### src/rtl/calc_pkg.sv
`default_nettype none
// +--------------------------------------------------------------------+
// | calc_pkg : key codes, operator/state enums, size defaults          |
// | Rev 1.0                                                            |
// +--------------------------------------------------------------------+
package calc_pkg;
   localparam int DIGITS_DEF = 4;
   localparam int OP_W_DEF   = 14;

   localparam logic [3:0] KEY_ADD = 4'd10;
   localparam logic [3:0] KEY_SUB = 4'd11;
   localparam logic [3:0] KEY_MUL = 4'd12;
   localparam logic [3:0] KEY_DIV = 4'd13;
   localparam logic [3:0] KEY_EQ  = 4'd14;
   localparam logic [3:0] KEY_CLR = 4'd15;

   typedef enum logic [1:0] {
      OP_ADD = 2'b00,
      OP_SUB = 2'b01,
      OP_MUL = 2'b10,
      OP_DIV = 2'b11
   } op_e;

   typedef enum logic [2:0] {
      ST_ENTER_A = 3'd0,
      ST_ENTER_B = 3'd1,
      ST_EXEC    = 3'd2,
      ST_WAIT    = 3'd3,
      ST_SHOW    = 3'd4,
      ST_ERR     = 3'd5
   } state_e;

   function automatic int pow10(input int n);
      int r = 1;
      for (int i = 0; i < n; i++) r = r * 10;
      return r;
   endfunction

   localparam int DEC_MAX = pow10(DIGITS_DEF) - 1;
endpackage
`default_nettype wire

### src/rtl/calc_sequencer_if.sv
`default_nettype none
// +--------------------------------------------------------------------+
// | calc_sequencer_if : key input, ALU handshake and display bundle    |
// | Rev 1.0                                                            |
// +--------------------------------------------------------------------+
interface calc_sequencer_if #(parameter int OP_W = 14);
   logic            key_valid;
   logic [3:0]      key_code;
   logic [OP_W-1:0] op1;
   logic [OP_W-1:0] op2;
   logic [1:0]      operation;
   logic            alu_start;
   logic            alu_done;
   logic [OP_W-1:0] alu_result;
   logic            alu_sign;
   logic [OP_W-1:0] disp_value;
   logic            disp_neg;
   logic            err;
   logic            busy;

   modport master (
      input  key_valid, key_code, alu_done, alu_result, alu_sign,
      output op1, op2, operation, alu_start, disp_value, disp_neg, err, busy
   );

   modport slave (
      output key_valid, key_code, alu_done, alu_result, alu_sign,
      input  op1, op2, operation, alu_start, disp_value, disp_neg, err, busy
   );
endinterface
`default_nettype wire

### src/rtl/calc_sequencer_digit_accum.sv
`default_nettype none
// +--------------------------------------------------------------------+
// | digit_accum : one decimal operand accumulator with digit counter   |
// | Rev 1.0                                                            |
// +--------------------------------------------------------------------+
module digit_accum #(
   parameter int DIGITS = 4,
   parameter int OP_W   = 14
) (
   input  logic            clk,
   input  logic            rst,
   input  logic            load_zero,
   input  logic            push_digit,
   input  logic [3:0]      digit,
   input  logic            load_en,
   input  logic [OP_W-1:0] load_data,
   output logic [OP_W-1:0] value
);
   localparam int CNT_W = $clog2(DIGITS + 1);

   logic [OP_W-1:0]  r_acc;
   logic [CNT_W-1:0] r_cnt;
   logic [OP_W-1:0]  w_base;
   logic [CNT_W-1:0] w_cnt;
   logic             w_significant;

   // load_zero with push_digit means "restart the operand with this digit"
   always_comb begin
      w_base        = load_zero ? '0 : r_acc;
      w_cnt         = load_zero ? '0 : r_cnt;
      w_significant = (w_base != '0) || (digit != 4'd0);
   end

   always_ff @(posedge clk) begin
      if (rst) begin
         r_acc <= '0;
         r_cnt <= '0;
      end else if (load_en) begin
         // a chained result is a finished operand: no digits may be appended
         r_acc <= load_data;
         r_cnt <= CNT_W'(DIGITS);
      end else if (push_digit && (w_cnt < CNT_W'(DIGITS))) begin
         r_acc <= w_base * OP_W'(10) + OP_W'(digit);
         r_cnt <= w_cnt + (w_significant ? CNT_W'(1) : CNT_W'(0));
      end else if (load_zero) begin
         r_acc <= '0;
         r_cnt <= '0;
      end
   end

   assign value = r_acc;
endmodule
`default_nettype wire

### src/rtl/calc_sequencer.sv
`default_nettype none
// +--------------------------------------------------------------------+
// | calc_sequencer : keypad entry -> ALU launch -> result display FSM  |
// | Optional macro RESULT_CHAIN_EN: operator key in SHOW chains result |
// | Rev 1.0                                                            |
// +--------------------------------------------------------------------+
module calc_sequencer
   import calc_pkg::*;
#(
   parameter int DIGITS = DIGITS_DEF,
   parameter int OP_W   = OP_W_DEF
) (
   input logic              clk,
   input logic              rst,
   calc_sequencer_if.master bus
);
   localparam logic [OP_W-1:0] C_DEC_MAX = OP_W'(pow10(DIGITS) - 1);

   state_e          r_state, w_state_n;
   op_e             r_op, w_op_n;
   logic [OP_W-1:0] r_res, w_res_n;
   logic            r_neg, w_neg_n;
   logic            w_a_zero, w_a_push, w_a_load, w_b_zero, w_b_push;
   logic [OP_W-1:0] w_op1, w_op2;
   logic            w_digit, w_oper, w_eq, w_clr, w_div0;

   digit_accum #(.DIGITS(DIGITS), .OP_W(OP_W)) u_acc_a (
      .clk(clk), .rst(rst), .load_zero(w_a_zero), .push_digit(w_a_push),
      .digit(bus.key_code), .load_en(w_a_load), .load_data(r_res), .value(w_op1)
   );

   digit_accum #(.DIGITS(DIGITS), .OP_W(OP_W)) u_acc_b (
      .clk(clk), .rst(rst), .load_zero(w_b_zero), .push_digit(w_b_push),
      .digit(bus.key_code), .load_en(1'b0), .load_data('0), .value(w_op2)
   );

   always_comb begin
      w_digit = bus.key_valid && (bus.key_code < KEY_ADD);
      w_oper  = bus.key_valid && (bus.key_code >= KEY_ADD) && (bus.key_code <= KEY_DIV);
      w_eq    = bus.key_valid && (bus.key_code == KEY_EQ);
      w_clr   = bus.key_valid && (bus.key_code == KEY_CLR);
      w_div0  = (r_op == OP_DIV) && (w_op2 == '0);
   end

   always_ff @(posedge clk) begin
      if (rst) begin
         r_state <= ST_ENTER_A;
         r_op    <= OP_ADD;
         r_res   <= '0;
         r_neg   <= 1'b0;
      end else begin
         r_state <= w_state_n;
         r_op    <= w_op_n;
         r_res   <= w_res_n;
         r_neg   <= w_neg_n;
      end
   end

   always_comb begin
      w_state_n = r_state;
      w_op_n    = r_op;
      w_res_n   = r_res;
      w_neg_n   = r_neg;
      w_a_zero  = 1'b0;
      w_a_push  = 1'b0;
      w_a_load  = 1'b0;
      w_b_zero  = 1'b0;
      w_b_push  = 1'b0;
      if (w_clr && (r_state != ST_WAIT)) begin
         w_state_n = ST_ENTER_A;
         w_op_n    = OP_ADD;
         w_res_n   = '0;
         w_neg_n   = 1'b0;
         w_a_zero  = 1'b0 | 1'b1;
         w_b_zero  = 1'b1;
      end else begin
         case (r_state)
            ST_ENTER_A: begin
               if (w_digit) begin
                  w_a_push = 1'b1;
               end else if (w_oper) begin
                  w_op_n    = op_e'(2'(bus.key_code - KEY_ADD));
                  w_b_zero  = 1'b1;
                  w_state_n = ST_ENTER_B;
               end
            end
            ST_ENTER_B: begin
               if (w_digit) begin
                  w_b_push = 1'b1;
               end else if (w_oper) begin
                  w_op_n = op_e'(2'(bus.key_code - KEY_ADD));
               end else if (w_eq) begin
                  w_state_n = ST_EXEC;
               end
            end
            ST_EXEC: begin
               w_state_n = w_div0 ? ST_ERR : ST_WAIT;
            end
            ST_WAIT: begin
               // the ALU saturates to all ones on overflow, which exceeds C_DEC_MAX
               if (bus.alu_done) begin
                  if (bus.alu_result > C_DEC_MAX) begin
                     w_state_n = ST_ERR;
                  end else begin
                     w_res_n   = bus.alu_result;
                     w_neg_n   = bus.alu_sign;
                     w_state_n = ST_SHOW;
                  end
               end
            end
            ST_SHOW: begin
               if (w_digit) begin
                  w_a_zero  = 1'b1;
                  w_a_push  = 1'b1;
                  w_state_n = ST_ENTER_A;
               end else if (w_eq) begin
                  w_state_n = ST_EXEC;
               end
`ifdef RESULT_CHAIN_EN
               else if (w_oper) begin
                  w_a_load  = 1'b1;
                  w_op_n    = op_e'(2'(bus.key_code - KEY_ADD));
                  w_b_zero  = 1'b1;
                  w_neg_n   = 1'b0;
                  w_state_n = ST_ENTER_B;
               end
`endif
            end
            default: ;
         endcase
      end
   end

   always_comb begin
      bus.op1        = w_op1;
      bus.op2        = w_op2;
      bus.operation  = r_op;
      bus.alu_start  = (r_state == ST_EXEC) && !w_div0;
      bus.busy       = (r_state == ST_EXEC) || (r_state == ST_WAIT);
      bus.err        = (r_state == ST_ERR);
      bus.disp_neg   = (r_state == ST_SHOW) && r_neg;
      case (r_state)
         ST_ENTER_A:                    bus.disp_value = w_op1;
         ST_ENTER_B, ST_EXEC, ST_WAIT:  bus.disp_value = w_op2;
         ST_SHOW:                       bus.disp_value = r_res;
         default:                       bus.disp_value = '0;
      endcase
   end
endmodule
`default_nettype wire

### src/flat_wrapper.sv
// flat-port wrapper written by rule: the top's interface ports become plain ports
module calc_sequencer_flat import calc_pkg::*;
#(
   parameter int DIGITS = DIGITS_DEF,
   parameter int OP_W   = OP_W_DEF
)
  (clk, rst, bus_key_valid, bus_key_code, bus_alu_done, bus_alu_result, bus_alu_sign, bus_op1, bus_op2, bus_operation, bus_alu_start, bus_disp_value, bus_disp_neg, bus_err, bus_busy);
  calc_sequencer_if #(.OP_W(OP_W)) bus_i ();
  input logic clk;
  input logic rst;
  input wire logic [$bits(bus_i.key_valid)-1:0] bus_key_valid;
  input wire logic [$bits(bus_i.key_code)-1:0] bus_key_code;
  input wire logic [$bits(bus_i.alu_done)-1:0] bus_alu_done;
  input wire logic [$bits(bus_i.alu_result)-1:0] bus_alu_result;
  input wire logic [$bits(bus_i.alu_sign)-1:0] bus_alu_sign;
  output wire logic [$bits(bus_i.op1)-1:0] bus_op1;
  output wire logic [$bits(bus_i.op2)-1:0] bus_op2;
  output wire logic [$bits(bus_i.operation)-1:0] bus_operation;
  output wire logic [$bits(bus_i.alu_start)-1:0] bus_alu_start;
  output wire logic [$bits(bus_i.disp_value)-1:0] bus_disp_value;
  output wire logic [$bits(bus_i.disp_neg)-1:0] bus_disp_neg;
  output wire logic [$bits(bus_i.err)-1:0] bus_err;
  output wire logic [$bits(bus_i.busy)-1:0] bus_busy;
  assign bus_i.key_valid = bus_key_valid;
  assign bus_i.key_code = bus_key_code;
  assign bus_i.alu_done = bus_alu_done;
  assign bus_i.alu_result = bus_alu_result;
  assign bus_i.alu_sign = bus_alu_sign;
  assign bus_op1 = bus_i.op1;
  assign bus_op2 = bus_i.op2;
  assign bus_operation = bus_i.operation;
  assign bus_alu_start = bus_i.alu_start;
  assign bus_disp_value = bus_i.disp_value;
  assign bus_disp_neg = bus_i.disp_neg;
  assign bus_err = bus_i.err;
  assign bus_busy = bus_i.busy;
  calc_sequencer #(.DIGITS(DIGITS), .OP_W(OP_W)) u_core (.clk(clk), .rst(rst), .bus(bus_i));
endmodule
### config.mk
export PLATFORM = ihp-sg13g2
export DESIGN_NAME = calc_sequencer_flat
export DESIGN_NICKNAME = d
export VERILOG_FILES = /design/src/rtl/calc_pkg.sv /design/src/rtl/calc_sequencer_if.sv /design/src/rtl/calc_sequencer_digit_accum.sv /design/src/rtl/calc_sequencer.sv /design/src/flat_wrapper.sv
export SDC_FILE = /design/constraint.sdc
export NUM_CORES = 1
export LEC_CHECK = 0
export BUFFER_PORTS_ARGS = -buffer_cell sg13g2_buf_2
export CAP_MARGIN = 20
export CORE_UTILIZATION = 51
export CTS_BUF_LIST = sg13g2_buf_8
export DETAILED_ROUTE_END_ITERATION = 16
export PLACE_DENSITY = 0.82
export SYNTH_ARGS = -nofsm -noshare
export SYNTH_HDL_FRONTEND = slang
export SYNTH_HIERARCHICAL = 1
export SYNTH_SLANG_ARGS = --single-unit
export TNS_END_PERCENT = 1
### constraint.sdc
create_clock -name clk -period 2.1 [get_ports clk]
set_input_delay 0.105 -clock clk [delete_from_list [all_inputs] [get_ports clk]]
set_output_delay 0.105 -clock clk [all_outputs]
set_load 0.01 [all_outputs]
After elaboration in Yosys (flattened, before gate mapping)
Index checks and enable logic that the tools add are counted.
Widths: inputs -> output; s select.
Operators by class
  $add $sub $neg: 5
  multiply operators: 2
  order comparisons: 6
  equality and inequality tests: 14
  mux-type cells: 32
  bitwise gates (word level): 2
  reductions and logical operators: 28
Operator list (count)
  $mux 14: 4
  $pmux 14 s3: 1
  $mux 3: 12
  $add 14x4->14: 2
  $mul 14x3->13 const B: 2
  $reduce_bool 14->1: 2
  $pmux 3 s5: 1
  $gt 14x14->1 const B: 1
  $logic_not 14->1: 1
  $mux 1: 14
  $logic_and 1x1->1: 11
  $eq 4x4->1 const B: 2
  $ne 2x2->1 const B: 4
  $add 3x1->3: 2
  $eq 3x2->1 const B: 2
  $eq 3x3->1 const B: 2
  $lt 3x3->1 const B: 2
  $reduce_and 3->1: 2
  $reduce_and 6->1: 1
  $reduce_or 2->1: 3
  $reduce_bool 5->1: 1
  $ge 4x4->1 const B: 1
  $le 4x4->1 const B: 1
  $lt 4x4->1 const B: 1
  11 further kinds: 14
Word-level totals
  bits in registers: 54
  output and inout port bits: 48
  logic and storage cells: 97

Logic depth before layout (Yosys ltp)
Gate-level depths: netlist (run 1).
  depth after elaboration: 13
  mapped depth: 15
  depth with buffers taken out: 13

By module
The synthesis (run 1) kept the hierarchy.
By module, submodules not included
  digit_accum: times used 2, cells each 348, area each 4078.5 um^2, sequential area each 832.8 um^2
  calc_sequencer: times used 1, cells each 193, area each 2873.9 um^2, sequential area each 979.8 um^2

Worst setup path before layout (run 1)
OpenSTA, ideal clock, no wires.
  path kind: register to register
  from: register u_core.r_state[1]
  to: register u_core.u_acc_b.r_acc[11] (netlist: u_core/u_acc_b/value[11])
  library setup time: 0.138 ns
  arrival: 1.693 ns
  required time: 1.962 ns
  slack: 0.269 ns
  stages on the path, launching flop included: 15
  path buffers: 2
  clock period less this slack: 1.831 ns
  cell sequence: dfrbpq_1 -> buf_8 -> inv_1 -> and4_1 -> o21ai_1 -> nand2_1 -> buf_1 -> inv_1 -> nand2_1 -> or4_1 -> nand3_1 -> nand4_1 -> or3_1 -> mux2_1 -> a221oi_1
Between the ends
  longest elaborated chain between the ends: 7
  elaborated cells on any way between the ends: 15
  classes of those cells: add/sub (1); mul (1); order compare (1); eq/ne (2); mux (7); reduce/logical (3)
Ends and longest elaborated chain
  start, declared: line calc_sequencer.sv:19  | state_e r_state, w_state_n;
  start signal, assigned: line calc_sequencer.sv:52  | r_state <= w_state_n;
  $logic_not 3->1 or $ne 3x2->1 (tied branches): line calc_sequencer.sv:77, calc_sequencer.sv:69
  $mux 1 or $logic_and 1x1->1 (tied branches): line calc_sequencer.sv:77, calc_sequencer.sv:69
  $mux 1 *: line calc_sequencer.sv:69  | if (w_clr && (r_state != ST_WAIT)) begin
  net u_core.w_b_zero: line calc_sequencer.sv:23  | logic w_a_zero, w_a_push, w_a_load, w_b_zero, w_b_push;
  $mux 14 or $mux 3 (tied branches)
  $mul 14x3->13 or $lt 3x3->1 (tied branches): line calc_sequencer_digit_accum.sv:43, calc_sequencer_digit_accum.sv:42
  $add 14x4->14 or $logic_and 1x1->1 (tied branches): line calc_sequencer_digit_accum.sv:43, calc_sequencer_digit_accum.sv:42
  $mux 14 *: line calc_sequencer_digit_accum.sv:42  | end else if (push_digit && (w_cnt < CNT_W'(DIGITS))) begin
  end signal, assigned: line calc_sequencer_digit_accum.sv:40  | r_acc <= load_data;
  end signal, assigned: line calc_sequencer_digit_accum.sv:43  | r_acc <= w_base * OP_W'(10) + OP_W'(digit);
  end, declared: line calc_sequencer_digit_accum.sv:21  | logic [OP_W-1:0] r_acc;
Mark *: on every way through the listed nets, which the timed path passes. The rest lies on a longest branch.
A chain may end at the register's enable or synchronous reset.

Worst setup path after layout (run 1)
  from: register u_core.r_state[1]
  to: register u_core.u_acc_b.r_acc[12] (netlist: u_core/u_acc_b/value[12])
Same word-level chain as after synthesis.

==> results of run 1 <==
==> what timing repair did <==
action,CTS,global route
gates resized for setup,0,1
setup buffers,0,4
endpoints found under the setup margin,0,5
==> kinds of logic (layout without fill, tap and decap cells) <==
family	after synthesis	after routing	synth area share, %
other	4	70	0.263
XOR/XNOR	41	41	5.39
buffers and inverters	106	243	9.10
flip-flops	54	54	24.0
multiplexers	32	32	5.26
AND/OR/NAND/NOR	416	416	34.2
AO/OA/AOI/OAI	236	236	21.8
==> through the flow <==
stage               worst slack [ns]  util (%)
detailed placement            0.0296      58.3
global placement              0.0765      58.3
floorplan                      0.269         -
global route                 0.00748      59.6
CTS                            0.167      59.4
finish                         0.155      59.6
==> flip-flops by register name, indices dropped and copies added (netlist names) <==
register,count
u_core/u_acc_b/value,14
u_core/bus.operation,2
u_core/u_acc_b/r_cnt,3
u_core/r_res,14
u_core/r_state,3
u_core/u_acc_a/r_cnt,3
u_core/r_neg,1
u_core/u_acc_a/value,14
==> Yosys cell counts, drive strengths merged <==
master,n
or3,8
tiehi,3
nand2,73
nand2b,20
nand3b,7
o21ai,64
dfrbpq,54
and3,11
or2,12
a221oi,23
xor2,19
buf,77
mux2,32
nor3,56
and2,28
a21o,27
or4,9
inv,29
nand3,27
a22oi,14
nor2b,25
a21oi,108
nor2,94
and4,8
nand4,19
xnor2,22
nor4,19
tielo,1
==> routing by layer <==
metal	GRT usage, %	vias up
Metal5	0	-
Metal4	0.122	3
Metal3	16.2	234
Metal2	25.8	3234
Metal1	-	3525
==> area by class of cell <==
class,instances,area (um2)
tie,70,508
clock inverter,2,10.9
inverter,29,169
fill,1266,8510
multi-input combinational,725,7360
clock buffer,9,212
sequential,54,2650
timing repair buffer,203,1620
==> worst max path at each step <==
stage | start | endpoint | slack (ns) | cells after the start
after floorplan | u_core/r_state[1]$_SDFFE_PP0P_ | u_core/u_acc_b/value[11]$_SDFF_PP0_ | 0.27 | 14
after global placement | bus_key_code[3] | u_core/u_acc_a/value[11]$_SDFF_PP0_ | 0.08 | 12
after detailed placement | bus_key_code[1] | u_core/u_acc_a/value[11]$_SDFF_PP0_ | 0.03 | 14
after CTS | u_core/r_state[1]$_SDFFE_PP0P_ | u_core/u_acc_b/value[12]$_SDFF_PP0_ | 0.17 | 11
after global routing | u_core/r_state[1]$_SDFFE_PP0P_ | u_core/u_acc_a/value[12]$_SDFF_PP0_ | 0.007 | 11
final | u_core/r_state[1]$_SDFFE_PP0P_ | u_core/u_acc_b/value[12]$_SDFF_PP0_ | 0.16 | 12
==> report_power, final <==
| part | total, mW | switching (mW) | internal, mW |
|---|---|---|---|
| registers | 1.53 | 0.0569 | 1.47 |
| clock network | 0.576 | 0.257 | 0.319 |
| logic | 1.12 | 0.665 | 0.457 |
==> critical path, cell delays in order, from the launching register on <==
cell and delay, ns:
dfrbpq_1 0.22, inv_1 0.10, and4_1 0.15, o21ai_1 0.13, nand2_2 0.12, a221oi_1 0.19
a22oi_1 0.19, buf_1 0.12, a21oi_2 0.12, a21oi_1 0.10, nor3_2 0.14, xor2_1 0.14
a21o_1 0.11
==> impl_metrics.json, run 1 <==
{
  "status": "completed",
  "finalSetupViolations": 0,
  "power.density_mw_per_mm2": 258,
  "dieHeight_um": 182,
  "p_total_mw": 3.23,
  "final_cell_mix": "122 x buf_1, 106 x a21oi_1, 91 x nor2_1",
  "period_share_pct": 92.6,
  "antennaDiodeCount": 0,
  "first_iter_violations": 527,
  "syn_avg_cell_area_um2": 12.4,
  "ff2ff_setup_slack_ns": 0.16,
  "gp_congestion": 0.549,
  "start_util_pct": 52.5,
  "dr.pass1.iters": 5,
  "placed_cell_area_mm2": 0.0123,
  "wl_metal2_um": 12700,
  "ctsHoldBuffers": 0,
  "timing.rr.end": "u_core/u_acc_b/value[12]$_SDFF_PP0_",
  "grt_use_total_pct": 10.2,
  "ys_types": 38,
  "drv_fanout": 0,
  "avgViaCountPerCell": 6.41,
  "hold_path_class": "input pin to register",
  "layout.nets": 1115,
  "endpoint_kind": "register",
  "fin_cells": 1092,
  "die_area_mm2": 0.0332,
  "portBuffers": 70,
  "clockRootBuffer": "buf_8",
  "yosysTopAreaCell": "dfrbpq_1",
  "grt_max_degree": 34,
  "die_w_um": 182,
  "drv_slew": 0,
  "stdcell_area_mm2": 0.0125,
  "synth_cells": 889,
  "clkSlewWorstSetupHoldPaths_ns": 0.03,
  "drive_gt1_share_pct": 9.62,
  "io_pins": 71,
  "dpl.hpwl_um": 20600,
  "yosysSeqAreaShare_pct": 24.0,
  "critPathRequiredTime_ns": 2.16,
  "maxCapViolations": 0,
  "wl_metal4_um": 1290,
  "grt_pass1_vias": 6611,
  "num_rows": 38,
  "wl_per_cell_um": 23.4,
  "clock_skew_ns": 0.00546,
  "yosys_register_bits": 54,
  "ys_top_cells_by_area": "dfrbpq_1 24%, a21oi_1 8.7%, nor2_1 6.0%, mux2_1 5.3%, o21ai_1 5.3%",
  "yosys_warnings": 6,
  "metal3WireLength_um": 11600,
  "path_class": "register to register",
  "whs_endpoint": "u_core/bus.operation[1]$_SDFFE_PP0P_",
  "cts_tree": "built",
  "r2r-start": "u_core/r_state[1]$_SDFFE_PP0P_",
  "drc": 0,
  "syn2layout_area_growth_pct": 13.5,
  "insertion_delay_ns": 0.18,
  "grt_first_pass_wirelength_um": 40900,
  "reg2reg_depth": 12,
  "syn_area_mm2": 0.0110,
  "ir_drop_uv": 4160,
  "final_common_cell": "buf_1",
  "finalSetupTns_ns": 0,
  "finalCriticalPeriod_ns": 1.94,
  "hold_start": "bus_key_code[1]",
  "tap_cells": 0,
  "num_vias": 6996,
  "startpoint_type": "register",
  "core_area_mm2": 0.0210,
  "power_leakage_nw": 567,
  "grt_remaining_overflow": 0,
  "cts_buffers": 9,
  "critPathMaxFanout": 5,
  "synth_top_area_share_pct": 24.0,
  "worstPathArrival_ns": 2.01,
  "htreeDepth": 3,
  "finalHoldViolCount": 0,
  "final_antenna_net_count": 0,
  "timing.fmax_mhz": 514,
  "relSlewSlack_pct": 81.9,
  "rsz0062_at_grt": "false",
  "cts.sinks": 54,
  "drt_wl_total_um": 25600,
  "clockBufferDepth": 2,
  "dp.cells": 1077,
  "top_layer_used": "Metal5",
  "antenna_found_initial": 0,
  "worstMarginPinSlew_ns": 0.455,
  "whs_path_depth": 3,
  "hold-worst-slack_ns": 0.170
}
(Power assumes the default switching activity.)
==> inputs of run 2 (changes only) <==
--- a/config.mk
+++ b/config.mk
@@ -10,7 +10,8 @@
 export CORE_UTILIZATION = 51
 export CTS_BUF_LIST = sg13g2_buf_8
 export DETAILED_ROUTE_END_ITERATION = 16
-export PLACE_DENSITY = 0.82
+export MAX_ROUTING_LAYER = Metal4
+export PLACE_DENSITY = 0.7
 export SYNTH_ARGS = -nofsm -noshare
 export SYNTH_HDL_FRONTEND = slang
 export SYNTH_HIERARCHICAL = 1
==> impl_metrics.json, run 2 (synthesis results as in run 1) <==
{
  "status": "completed",
  "startpoint_type": "register",
  "tap_cells": 0,
  "insertion_delay_ns": 0.18,
  "finalCriticalPeriod_ns": 1.95,
  "gp_congestion": 0.667,
  "cts_tree": "built",
  "start_util_pct": 52.5,
  "power.density_mw_per_mm2": 259,
  "stdcell_area_mm2": 0.0125,
  "finalSetupViolations": 0,
  "worstMarginPinSlew_ns": 0.332,
  "drv_fanout": 0,
  "antenna_found_initial": 0,
  "dr.pass1.iters": 5,
  "drv_slew": 0,
  "critPathMaxFanout": 8,
  "placed_cell_area_mm2": 0.0123,
  "critPathRequiredTime_ns": 2.16,
  "final_common_cell": "buf_1",
  "grt_remaining_overflow": 0,
  "portBuffers": 70,
  "clockBufferDepth": 2,
  "hold-worst-slack_ns": 0.189,
  "relSlewSlack_pct": 86.8,
  "die_area_mm2": 0.0332,
  "grt_max_degree": 34,
  "num_rows": 38,
  "final_antenna_net_count": 0,
  "grt_use_total_pct": 14.4,
  "maxCapViolations": 0,
  "htreeDepth": 3,
  "die_w_um": 182,
  "drive_gt1_share_pct": 9.93,
  "ir_drop_uv": 5050,
  "final_cell_mix": "115 x buf_1, 106 x a21oi_1, 91 x nor2_1",
  "clock_skew_ns": 0.00381,
  "endpoint_kind": "register",
  "antennaDiodeCount": 0,
  "dp_slack_ns": 0.0381,
  "grt_first_pass_wirelength_um": 41600,
  "worstPathArrival_ns": 2.01,
  "num_vias": 6816,
  "num-fill-cells": 1289,
  "drc": 0,
  "period_share_pct": 92.9,
  "cts.sinks": 54,
  "dp.cells": 1074,
  "final_util_pct": 59.6,
  "wl_per_cell_um": 24.0,
  "power_leakage_nw": 563,
  "drt_wl_total_um": 26100,
  "p_total_mw": 3.25,
  "grt_pass1_vias": 6722,
  "finalSetupTns_ns": 0,
  "core_area_mm2": 0.0210,
  "first_iter_violations": 475,
  "finalHoldViolCount": 0,
  "timing.fmax_mhz": 513,
  "clockRootBuffer": "buf_8",
  "cts_buffers": 9,
  "path_class": "register to register",
  "hold_path_class": "input pin to register",
  "avgViaCountPerCell": 6.26,
  "io_pins": 71,
  "dpl.hpwl_um": 20900,
  "layout.nets": 1111,
  "syn2layout_area_growth_pct": 13.7,
  "rsz0062_at_grt": "false",
  "clkSlewWorstSetupHoldPaths_ns": 0.03,
  "fin_cells": 1088,
  "dieHeight_um": 182,
  "fin_ws_ns": 0.150
}
==> run 2: cell types whose count changed in the layout (fill, tap and decap cells not counted) <==
| cell | delta |
|---|---|
| buf_2 | -1 |
| buf_1 | -7 |
| buf_8 | +2 |
| buf_4 | +2 |
==> run 2: critical path, stage by stage, from the launching register on <==
cell and delay [ns]:
dfrbpq_1 0.27, buf_1 0.15, o21ai_1 0.06, a221oi_1 0.31, a22oi_1 0.26, o21ai_1 0.09
nand4_1 0.22, nor3_2 0.19, xor2_1 0.16, a21o_1 0.12
==> run 2: final timing paths <==
| check | slack (ns) | start | cells after the start | endpoint |
|---|---|---|---|---|
| setup reg to reg | 0.15 | u_core/u_acc_a/value[0]$_SDFF_PP0_ | 9 | u_core/u_acc_a/value[12]$_SDFF_PP0_ |
| hold reg to reg | 0.33 | u_core/bus.operation[0]$_SDFFE_PP0P_ | 2 | u_core/bus.operation[0]$_SDFFE_PP0P_ |
| setup / recovery | 0.15 | u_core/u_acc_a/value[0]$_SDFF_PP0_ | 9 | u_core/u_acc_a/value[12]$_SDFF_PP0_ |
| hold / removal | 0.19 | bus_key_code[1] | 3 | u_core/bus.operation[1]$_SDFFE_PP0P_ |
==> run 2: per-layer routing <==
metal   part of all wire [%]  track usage, %  wire (um)  vias to the layer above
Metal1                     -               -          -                     3503
Metal2                    48            24.1      12500                     3124
Metal3                    49            18.1      12800                      189
Metal4                   3.2          0.0542        840                        0
Metal5                     0               -          0                        -
==> run 2: timing repair <==
action	4_1_cts	5_1_grt
endpoints found under the setup margin	0	4
setup buffers	0	3
gates resized for setup	0	1
hold buffers	0	0
==> run 2: final cells by class <==
cell class / count / area [um2] / share of cell area [%]
Clock buffer: 9 / 212 / 1.69
Clock inverter: 2 / 10.9 / 0.0868
Inverter: 29 / 169 / 1.35
Multi-Input combinational cell: 725 / 7360 / 58.7
Sequential cell: 54 / 2650 / 21.1
Tie cell: 70 / 508 / 4.05
Timing Repair Buffer: 199 / 1640 / 13.1
==> run 2: report_power, final <==
| group | internal (mW) | total [mW] | switching, mW |
|---|---|---|---|
| combinational | 0.461 | 1.12 | 0.662 |
| clock | 0.319 | 0.593 | 0.274 |
| sequential | 1.47 | 1.53 | 0.0576 |
| total | 2.25 | 3.25 | 0.993 |
==> inputs of run 3 (changes only) <==
--- a/config.mk
+++ b/config.mk
@@ -5,13 +5,14 @@
 export SDC_FILE = /design/constraint.sdc
 export NUM_CORES = 1
 export LEC_CHECK = 0
+export ABC_AREA = 1
 export BUFFER_PORTS_ARGS = -buffer_cell sg13g2_buf_2
 export CAP_MARGIN = 20
 export CORE_UTILIZATION = 51
 export CTS_BUF_LIST = sg13g2_buf_8
 export DETAILED_ROUTE_END_ITERATION = 16
 export MAX_ROUTING_LAYER = Metal4
-export PLACE_DENSITY = 0.7
+export PLACE_DENSITY = 0.72
 export SYNTH_ARGS = -nofsm -noshare
 export SYNTH_HDL_FRONTEND = slang
 export SYNTH_HIERARCHICAL = 1
==> impl_metrics.json, run 3 <==
{
  "status": "finished, violations left",
  "violations": "negative setup slack",
  "worstMarginPinSlew_ns": 0.305,
  "syn_avg_cell_area_um2": 11.6,
  "cts.sinks": 54,
  "timing.fmax_mhz": 425,
  "clock_skew_ns": 0.00456,
  "grt_remaining_overflow": 0,
  "p_comb_share_pct": 40.6,
  "hold_path_class": "input pin to register",
  "worstPathArrival_ns": 2.40,
  "drc": 0,
  "layout.nets": 1098,
  "grt_use_total_pct": 15.8,
  "cp_num_buf_inv": 5,
  "clockBufferDepth": 2,
  "clkSlewWorstSetupHoldPaths_ns": 0.04,
  "num_vias": 5910,
  "whs_path_depth": 2,
  "critPathSlowestCell": "dfrbpq_2",
  "crit_top_cell": "nand2_2",
  "endpoint_kind": "register",
  "clockRootBuffer": "buf_8",
  "power.internal_mw": 2.48,
  "gp_congestion": 0.622,
  "cts_tree": "built",
  "cp.depth": 26,
  "finalHoldViolCount": 0,
  "grt_first_pass_wirelength_um": 35900,
  "fin_ws_ns": -0.251,
  "rsz0062_at_grt": "true",
  "finalCriticalPeriod_ns": 2.35,
  "dp_slack_ns": -0.157,
  "maxCapViolations": 0,
  "synth_cells": 735,
  "relSlewSlack_pct": 87.8,
  "portBuffers": 70,
  "ir_drop_uv": 6280,
  "drive_gt1_share_pct": 15.6,
  "power_leakage_nw": 339,
  "stdcell_area_mm2": 0.0114,
  "antennaDiodeCount": 0,
  "avgViaCountPerCell": 5.50,
  "ff2ff_setup_slack_ns": -0.25,
  "critPathMaxFanout": 6,
  "final_util_pct": 71.1,
  "pwr-share-seq_pct": 43.2,
  "dr.pass1.iters": 4,
  "synth_top_area_share_pct": 31.0,
  "final_common_cell": "buf_1",
  "endpoint": "u_core/u_acc_a/value[13]$_SDFF_PP0_",
  "yosys_register_bits": 54,
  "wl_per_cell_um": 20.8,
  "yosys_warnings": 6,
  "ys_types": 33,
  "yosys-top-cells-count": "176 x nand2_1, 90 x nor2_1, 74 x inv_1",
  "reg2reg_depth": 26,
  "num_rows": 33,
  "grt_pass1_vias": 5785,
  "tap_cells": 0,
  "synth.most_common_cell": "nand2_1",
  "synth_comb_area_leader": "simple AND/OR/NAND/NOR gates",
  "muxShareOfSynthArea_pct": 0,
  "synth_flop_cell": "dfrbpq_1",
  "start_util_pct": 53.1,
  "path_class": "register to register",
  "finalSetupViolations": 21,
  "io_pins": 71,
  "final_cell_mix": "196 x buf_1, 161 x nand2_1, 86 x nor2_1",
  "critPathRequiredTime_ns": 2.15,
  "dieHeight_um": 164,
  "power.density_mw_per_mm2": 321,
  "yosysSeqAreaShare_pct": 31.0,
  "drv_fanout": 0,
  "die_w_um": 164,
  "antenna_found_initial": 0,
  "startpoint_type": "register",
  "ctsHoldBuffers": 0,
  "grt_max_degree": 28,
  "dpl.hpwl_um": 17100,
  "synth_compound_area_share_pct": 14.4,
  "crit_start": "u_core/r_state[1]$_SDFFE_PP0P_",
  "hold-worst-slack_ns": 0.103,
  "die_area_mm2": 0.0270,
  "first_iter_violations": 354,
  "drt_wl_total_um": 22400,
  "timing.rr.end": "u_core/u_acc_a/value[13]$_SDFF_PP0_",
  "swShare_pct": 32.3,
  "final_antenna_net_count": 0,
  "insertion_delay_ns": 0.18,
  "cts_buffers": 9,
  "core_area_mm2": 0.0160,
  "syn_area_mm2": 0.00852,
  "p_clk_share_pct": 16.2,
  "power_switching_mw": 1.18,
  "max_stage_delay_ns": 0.19,
  "path_delay_family": "simple AND/OR/NAND/NOR gates",
  "drv_slew": 0,
  "syn2layout_area_growth_pct": 33.9,
  "synthSimpleGateAreaFrac_pct": 39.5,
  "r2r-start": "u_core/r_state[1]$_SDFFE_PP0P_",
  "synth-xor-area-share_pct": 6.13,
  "htreeDepth": 3,
  "placed_cell_area_mm2": 0.0105,
  "yosysTopAreaCell": "dfrbpq_1",
  "ys_top_cells_by_area": "dfrbpq_1 31%, nand2_1 15%, nor2_1 7.7%, a21oi_1 7.5%, nand3_1 6.0%",
  "period_share_pct": 112,
  "finalSetupTns_ns": -3.12
}
[run 3: final cells by class]
class	instances	area (um2)
tie	70	508
clock inverter	2	10.9
timing repair buffer	288	2370
sequential	54	2650
clock buffer	9	212
multi-input combinational	575	5210
fill	854	4630
inverter	77	452
[run 3: cells by family after synthesis]
group           count (synthesis)
simple gates                  409
flops                          54
buf+inv                       102
compound gates                130
other cells                     4
xor+xnor                       36
[run 3: worst min-delay path by stage]
stage / startpoint / end / slack (ns)
floorplan: rst / u_core/u_acc_a/value[3]$_SDFF_PP0_ / 0.16
global placement: rst / u_core/u_acc_b/r_cnt[2]$_SDFF_PP0_ / 0.28
detailed placement: rst / u_core/u_acc_b/r_cnt[2]$_SDFF_PP0_ / 0.29
CTS: rst / u_core/u_acc_b/r_cnt[2]$_SDFF_PP0_ / 0.09
global route: rst / u_core/u_acc_b/r_cnt[2]$_SDFF_PP0_ / 0.10
finish: rst / u_core/u_acc_b/r_cnt[2]$_SDFF_PP0_ / 0.10
[run 3: timing repair]
item | in CTS | in global routing
setup buffers | 66 | 6
pin swaps | 21 | 22
resized for setup | 17 | 29
setup endpoints to repair | 8 | 26
[run 3: per-stage QoR]
step / total power, mW / cells
6_report: 3.67 / 1075
5_1_grt: 3.86 / 1075
4_1_cts: 3.55 / 1071
3_5_place_dp: 2.80 / 995
3_3_place_gp: 2.77 / 995
2_1_floorplan: 2.34 / 801
[run 3: power by group through the flow]
stage,Combinational [mW],Clock (mW),Sequential [mW]
final,1.49,0.596,1.58
after detailed placement,1.21,0,1.59
after CTS,1.36,0.608,1.58
after floorplan,0.746,0,1.59
after global placement,1.19,0,1.59
after global routing,1.63,0.644,1.59
[run 3: per-layer routing]
layer	track usage [%]	routed length (um)	up-vias
Metal5	-	0	-
Metal4	0.814	1390	0
Metal3	17.5	9720	245
Metal2	28.6	11300	2646
Metal1	-	-	3019
